<file path="config.mk">
export PLATFORM = asap7
export DESIGN_NAME = alu_tile_host_driver
export DESIGN_NICKNAME = d
export VERILOG_FILES = /design/src/rtl/alu_tile_host_driver.sv
export SDC_FILE = /design/constraint.sdc
export NUM_CORES = 1
export LEC_CHECK = 0
export BUFFER_PORTS_ARGS = -buffer_cell BUFx2_ASAP7_75t_R
export CORE_UTILIZATION = 45
export CORNER = TC
export DETAILED_ROUTE_END_ITERATION = 8
export PLACE_DENSITY = 0.65
export SLEW_MARGIN = 20
export SYNTH_ARGS = -nofsm -noshare
export SYNTH_HDL_FRONTEND = slang
export SYNTH_SLANG_ARGS = --single-unit
</file>
<file path="constraint.sdc">
# times in ps, capacitances in fF
create_clock -name clk -period 920 [get_ports clk]
set_clock_uncertainty 20 [all_clocks]
set_input_delay 0 -clock clk [delete_from_list [all_inputs] [get_ports clk]]
set_output_delay 0 -clock clk [all_outputs]
set_load 2 [all_outputs]
</file>
<file path="src/rtl/alu_tile_host_driver.sv">
// alu_tile_host_driver: queues host commands in a small FIFO, issues them one at
// a time to an ALU tile, and returns each tile result through a valid/ready port.
// Optional feature macro: ALU_HOST_TIMEOUT_EN adds a WAIT timeout that answers
// with rsp_data=0 and rsp_timeout=1 when the tile never replies.
module alu_tile_host_driver #(
    parameter int unsigned FIFO_DEPTH     = 4,
    parameter int unsigned TIMEOUT_CYCLES = 255
) (
    input  logic        clk,
    input  logic        rst_n,
    input  logic        cmd_valid,
    output logic        cmd_ready,
    input  logic [63:0] cmd_a,
    input  logic [63:0] cmd_b,
    input  logic [15:0] cmd_ctrl,
    output logic        rsp_valid,
    input  logic        rsp_ready,
    output logic [63:0] rsp_data,
    output logic        rsp_timeout,
    output logic [63:0] host_in_a,
    output logic [63:0] host_in_b,
    output logic [15:0] host_in_ctrl,
    output logic        host_in_valid,
    input  logic [63:0] host_out_a,
    input  logic        host_out_valid,
    output logic        busy,
    output logic [7:0]  stray_cnt
);

    localparam int unsigned PW = (FIFO_DEPTH > 2) ? $clog2(FIFO_DEPTH) : 1;
    localparam int unsigned CW = PW + 1;
    localparam bit CFG_OK = (FIFO_DEPTH >= 2) &&
                            ((FIFO_DEPTH & (FIFO_DEPTH - 1)) == 0) &&
                            (TIMEOUT_CYCLES >= 1) && (TIMEOUT_CYCLES <= 65535);

    // Reject illegal parameter sets at elaboration time.
    if (!CFG_OK) begin : g_cfg_err
        $error("alu_tile_host_driver: illegal FIFO_DEPTH or TIMEOUT_CYCLES");
    end

    typedef enum logic [1:0] {
        IDLE  = 2'd0,
        ISSUE = 2'd1,
        WAIT  = 2'd2,
        RESP  = 2'd3
    } state_t;

    state_t        r_state;
    logic [63:0]   r_fifo_a    [FIFO_DEPTH];
    logic [63:0]   r_fifo_b    [FIFO_DEPTH];
    logic [15:0]   r_fifo_ctrl [FIFO_DEPTH];
    logic [PW-1:0] r_wr_ptr;
    logic [PW-1:0] r_rd_ptr;
    logic [CW-1:0] r_count;
    logic          r_cmd_ready;
    logic          r_busy;
    logic          r_rsp_valid;
    logic [63:0]   r_rsp_data;
    logic [63:0]   r_host_a;
    logic [63:0]   r_host_b;
    logic [15:0]   r_host_ctrl;
    logic          r_host_valid;
    logic [7:0]    r_stray_cnt;

    logic          w_push;
    logic          w_pop;
    logic          w_resp_done;
    logic          w_idle_nxt;
    logic [CW-1:0] w_count_nxt;

    // Handshake decode and next-cycle occupancy / FSM-idle prediction.
    assign w_push      = cmd_valid && r_cmd_ready;
    assign w_pop       = (r_state == IDLE) && (r_count != '0);
    assign w_resp_done = (r_state == RESP) && rsp_ready;
    assign w_idle_nxt  = ((r_state == IDLE) && !w_pop) || w_resp_done;
    assign w_count_nxt = r_count + CW'(w_push) - CW'(w_pop);

    // FIFO payload storage; entries need no reset because pointers gate them.
    always_ff @(posedge clk) begin
        if (w_push) begin
            r_fifo_a[r_wr_ptr]    <= cmd_a;
            r_fifo_b[r_wr_ptr]    <= cmd_b;
            r_fifo_ctrl[r_wr_ptr] <= cmd_ctrl;
        end
    end

    // FIFO pointers and occupancy; pointers wrap naturally at the power-of-2 depth.
    always_ff @(posedge clk) begin
        if (!rst_n) begin
            r_wr_ptr <= '0;
            r_rd_ptr <= '0;
            r_count  <= '0;
        end else begin
            if (w_push) r_wr_ptr <= r_wr_ptr + PW'(1);
            if (w_pop)  r_rd_ptr <= r_rd_ptr + PW'(1);
            r_count <= w_count_nxt;
        end
    end

    // Registered cmd_ready and busy derived from next-cycle state.
    always_ff @(posedge clk) begin
        if (!rst_n) begin
            r_cmd_ready <= 1'b0;
            r_busy      <= 1'b0;
        end else begin
            r_cmd_ready <= (w_count_nxt != CW'(FIFO_DEPTH));
            r_busy      <= !w_idle_nxt || (w_count_nxt != '0);
        end
    end

`ifdef ALU_HOST_TIMEOUT_EN
    logic [15:0] r_to_cnt;
    logic        r_rsp_timeout;
    logic        w_to_hit;

    assign w_to_hit    = ((17'(r_to_cnt) + 17'd1) == 17'(TIMEOUT_CYCLES));
    assign rsp_timeout = r_rsp_timeout;
`else
    assign rsp_timeout = 1'b0;
`endif

    // Control FSM: pop, issue a single-cycle tile request, wait, hold response.
    always_ff @(posedge clk) begin
        if (!rst_n) begin
            r_state      <= IDLE;
            r_host_valid <= 1'b0;
            r_host_a     <= '0;
            r_host_b     <= '0;
            r_host_ctrl  <= '0;
            r_rsp_valid  <= 1'b0;
            r_rsp_data   <= '0;
`ifdef ALU_HOST_TIMEOUT_EN
            r_to_cnt      <= '0;
            r_rsp_timeout <= 1'b0;
`endif
        end else begin
            r_host_valid <= 1'b0;
            case (r_state)
                IDLE: begin
                    if (w_pop) begin
                        r_host_a     <= r_fifo_a[r_rd_ptr];
                        r_host_b     <= r_fifo_b[r_rd_ptr];
                        r_host_ctrl  <= r_fifo_ctrl[r_rd_ptr];
                        r_host_valid <= 1'b1;
                        r_state      <= ISSUE;
                    end
                end
                ISSUE: begin
`ifdef ALU_HOST_TIMEOUT_EN
                    r_to_cnt <= '0;
`endif
                    r_state <= WAIT;
                end
                WAIT: begin
                    // A tile result takes priority over a coincident timeout.
                    if (host_out_valid) begin
                        r_rsp_data  <= host_out_a;
                        r_rsp_valid <= 1'b1;
`ifdef ALU_HOST_TIMEOUT_EN
                        r_rsp_timeout <= 1'b0;
`endif
                        r_state     <= RESP;
                    end
`ifdef ALU_HOST_TIMEOUT_EN
                    else if (w_to_hit) begin
                        r_rsp_data    <= '0;
                        r_rsp_valid   <= 1'b1;
                        r_rsp_timeout <= 1'b1;
                        r_state       <= RESP;
                    end else begin
                        r_to_cnt <= r_to_cnt + 16'd1;
                    end
`endif
                end
                RESP: begin
                    if (rsp_ready) begin
                        r_rsp_valid <= 1'b0;
                        r_state     <= IDLE;
                    end
                end
                default: r_state <= IDLE;
            endcase
        end
    end

    // Saturating count of tile results that arrive when nothing is awaited.
    always_ff @(posedge clk) begin
        if (!rst_n) begin
            r_stray_cnt <= '0;
        end else if (host_out_valid && (r_state != WAIT) && (r_stray_cnt != 8'hFF)) begin
            r_stray_cnt <= r_stray_cnt + 8'd1;
        end
    end

    assign cmd_ready     = r_cmd_ready;
    assign busy          = r_busy;
    assign rsp_valid     = r_rsp_valid;
    assign rsp_data      = r_rsp_data;
    assign host_in_a     = r_host_a;
    assign host_in_b     = r_host_b;
    assign host_in_ctrl  = r_host_ctrl;
    assign host_in_valid = r_host_valid;
    assign stray_cnt     = r_stray_cnt;

endmodule

</file>
==> flow_summary.yaml <==
drt:
  drtIter0Drc: 899
  viasPerCell: 6.761
  detail-route-antenna-nets: 0
  wire_per_inst_um: 2.099
  vias: 41569
  first_pass_iters: 4
  wirelength_um: 12900
  drcViolationCount: 0
timing:
  fmax_mhz: 1744
  rsz0062_at_grt: "false"
  min_period_ps: 573.3
  setup_tns_ps: 0
  hold_violations: 0
  max_slew_margin_pct: -84.84
  timing.hold.ws_ps: 7.509
  fin_crit_sh_pct: 62.31
  worst_pin_slew_ps: 591.5
  report.final.slew_viol_count: 169
  setup_viol: 0
synth:
  syn-cell-area_um2: 501.6
  syn_inst: 3949
  netlist-cell-type-count: 32
  yosysSeqAreaShare_pct: 46.80
  yosysWarnings: 1
  syn-num-nets: 4163
  syn_area_per_cell_um2: 0.1270
  synth_seq_cells: 805
global_routing:
  grt_pass1_vias: 33987
  grt_start_max_net_pins: 147
  grt_usage_pct: 10.74
  grt_pass1_wl_um: 17660
  grt_overflow: 0
layout:
  drive_gt1_share_pct: 50.31
  fin_nets: 6018
  areaGrowthSynthToFinish_pct: 32.40
  final_cells: 6148
  post-route-util_pct: 60.02
  diodes: 0
power:
  switchingPower_uw: 1641
  pwr-share-seq_pct: 41.3
  internal_power_uw: 3454
  swShare_pct: 32.21
  p_clk_share_pct: 15.6
  irDropWorstVdd_mv: 4.859
  power_uw: 5096
  combPwrFrac_pct: 43.1
  p_leak_uw: 0.6095
  p_per_area_nw_per_um2: 7674
critical_path:
  endpoint_kind: "flop"
  worst_ep_arrival_time_ps: 643
  crit_start: "r_rd_ptr[0]$_SDFFE_PN0P_"
  worst-r2r-setup-slack_ps: 347
  required_ps: 989
  reg2regPathDepth: 6
  path_class: "reg -> reg"
  crit_end: "host_in_a[38]$_SDFFE_PN0P_"
  worst_setup_path_start_kind: "flop"
  path_max_fanout: 74
  reg2reg_from: "r_rd_ptr[0]$_SDFFE_PN0P_"
  worstReg2RegEnd: "host_in_a[38]$_SDFFE_PN0P_"
run_status:
  status: "complete, but fails checks"
  violations: "slew limit"
place:
  dp.cells: 4414
  gp_congestion: 0.5611
  dpl.hpwl_um: 6190
  io_buffer_count: 432
clock_network:
  cts_tree: "built"
  clk_pin_slew_worst_paths_ps: 16
  cts_made_buffers: 46
  root_buffer: "BUFx8"
  clock_path_buffers: 3
  post-cts-setup-buffers: 0
  cts_max_level: 2
  cts_sinks: 805
  insertion_delay_ps: 104
die:
  pin_count: 434
  coreArea_um2: 1106
  num_rows: 123
  die_area_um2: 1252
  fp.dieW_um: 35.39
  die_y_um: 35.39
  start_util_pct: 45.33
hold_path:
  hold_start: "cmd_a[52]"
  hp-class: "in -> reg"
flow_run:
  maxCapViolCount: 0
## worst max-delay path, stage by stage, from the launching register on
cell      delay (ps)
DFFHQNx3         125
BUFx3             87
BUFx10            61
BUFx24            44
OA211x2           70
OR3x1             29
OA211x2           36
## layer usage
| layer | wire length [um] | global-route usage, % | up-vias | share of wire [%] |
|---|---|---|---|---|
| M6 | 0 | 0 | 0 | 0 |
| M5 | 341 | 2.379 | 8 | 2.6 |
| M4 | 1427 | 2.257 | 329 | 11 |
| M2 | 4863 | 26.16 | 22103 | 38 |
| M7 | 0 | 0 | - | 0 |
| M1 | - | - | 16544 | - |
| M3 | 6268 | 21.58 | 2585 | 49 |
## cells in the mapped netlist
cell / number / area share, %
DFFHQNx1: 805 / 47
AO21x1: 664 / 12
INVx1: 518 / 4.5
NOR2x1: 466 / 8.1
OA211x2: 412 / 9.6
NAND2x1: 361 / 6.3
BUFx2: 220 / 3.2
OA21x2: 182 / 3.7
AND2x2: 130 / 2.3
OR3x1: 62 / 1.1
BUFx3: 46 / 0.80
BUFx4f: 35 / 0.81
AND3x1: 11 / 0.19
BUFx6f: 5 / 0.15
AND4x1: 4 / 0.081
XNOR2x2: 4 / 0.13
AO211x2: 3 / 0.14
AOI21x1: 3 / 0.070
INVx2: 3 / 0.035
OA31x2: 2 / 0.087
OR4x1: 2 / 0.041
AND3x2: 1 / 0.020
AO221x1: 1 / 0.029
AO31x2: 1 / 0.047
AOI211x1: 1 / 0.035
AOI221x1: 1 / 0.041
FAx1: 1 / 0.041
NAND3x1: 1 / 0.032
OAI21x1: 1 / 0.023
OR2x2: 1 / 0.017
OR5x1: 1 / 0.023
TIELOx1: 1 / 0.0087
## final cells by class
cell class,count,area (um^2)
fill,5303,442.4
sequential,805,234.8
multi-input combinational,2316,219.1
timing repair buffer,2113,158.4
inverter,521,22.86
clock buffer,73,18.41
tap,308,8.981
clock inverter,11,1.516
tie,1,0.04374
## how the worst min path moves through the flow
stage | end | slack, ps | depth (start not counted)
after global routing | r_fifo_a[0][5]$_DFFE_PP_ | 0.1 | 8
after floorplan | r_fifo_a[0][0]$_DFFE_PP_ | -12 | 1
after CTS | r_fifo_a[1][7]$_DFFE_PP_ | -105 | 2
final | r_fifo_a[3][52]$_DFFE_PP_ | 8 | 8
after global placement | r_fifo_b[2][50]$_DFFE_PP_ | 10 | 2
after detailed placement | r_fifo_b[1][50]$_DFFE_PP_ | 10 | 2
## cell families (layout without fill, tap and decap cells)
logic type,count (synthesis),count (layout),share of synthesized area [%]
other cells,1,1,0.008720
flops,805,805,46.80
xor+xnor,4,4,0.1279
simple gates,1040,1040,18.18
fa+ha+maj,1,1,0.04069
compound gates,1271,1271,25.33
buf+inv,827,2718,9.511
## metrics by stage
step                      setup slack [ps]  instance area, um^2
after global routing                 330.9                664.1
after global placement               408.0                521.4
after floorplan                      553.7                501.6
final                                346.7                664.1
after detailed placement             408.1                521.4
after CTS                            401.4                607.1
## cells in the final DEF, fill, tap and decap left out, types with 2 or more instances in the layout
cell type / Yosys / routed
AND2x2: 130 / 130
AND3x1: 11 / 11
AND4x1: 4 / 4
AO211x2: 3 / 3
AO21x1: 664 / 664
AOI21x1: 3 / 3
BUFx10: 0 / 13
BUFx16f: 0 / 43
BUFx2: 220 / 2079
BUFx24: 0 / 8
BUFx3: 46 / 13
BUFx4f: 35 / 12
BUFx6f: 5 / 12
BUFx8: 0 / 5
CKINVDCx5p33: 0 / 2
DFFHQNx1: 805 / 803
DFFHQNx3: 0 / 2
INVx1: 518 / 518
INVx2: 3 / 2
INVx3: 0 / 4
INVx5: 0 / 2
INVx6: 0 / 2
NAND2x1: 361 / 361
NOR2x1: 466 / 466
OA211x2: 412 / 412
OA21x2: 182 / 182
OA31x2: 2 / 2
OR3x1: 62 / 62
OR4x1: 2 / 2
XNOR2x2: 4 / 4
## timing repair
action,4_1_cts,5_1_grt
hold buffers,901,742
gates resized for setup,0,0
hold endpoints to repair,682,286
## registers in the layout (all words and copies together) (netlist names), 2 cells and up
signal	count
host_in_a	64
host_in_b	64
host_in_ctrl	16
r_count	3
r_fifo_a	256
r_fifo_b	256
r_fifo_ctrl	64
r_rd_ptr	2
r_state	2
r_wr_ptr	2
rsp_data	64
stray_cnt	8
## power groups by stage
| stage | clock (uW) | sequential (uW) | combinational (uW) |
|---|---|---|---|
| finish | 795 | 2100 | 2200 |
| global route | 831 | 2130 | 2300 |
| CTS | 803 | 2100 | 2070 |
| detailed placement | 0 | 2140 | 1870 |
| global placement | 0 | 2140 | 1870 |
| floorplan | 0 | 2100 | 1640 |
No activity file was read; power rests on OpenSTA's default activity.
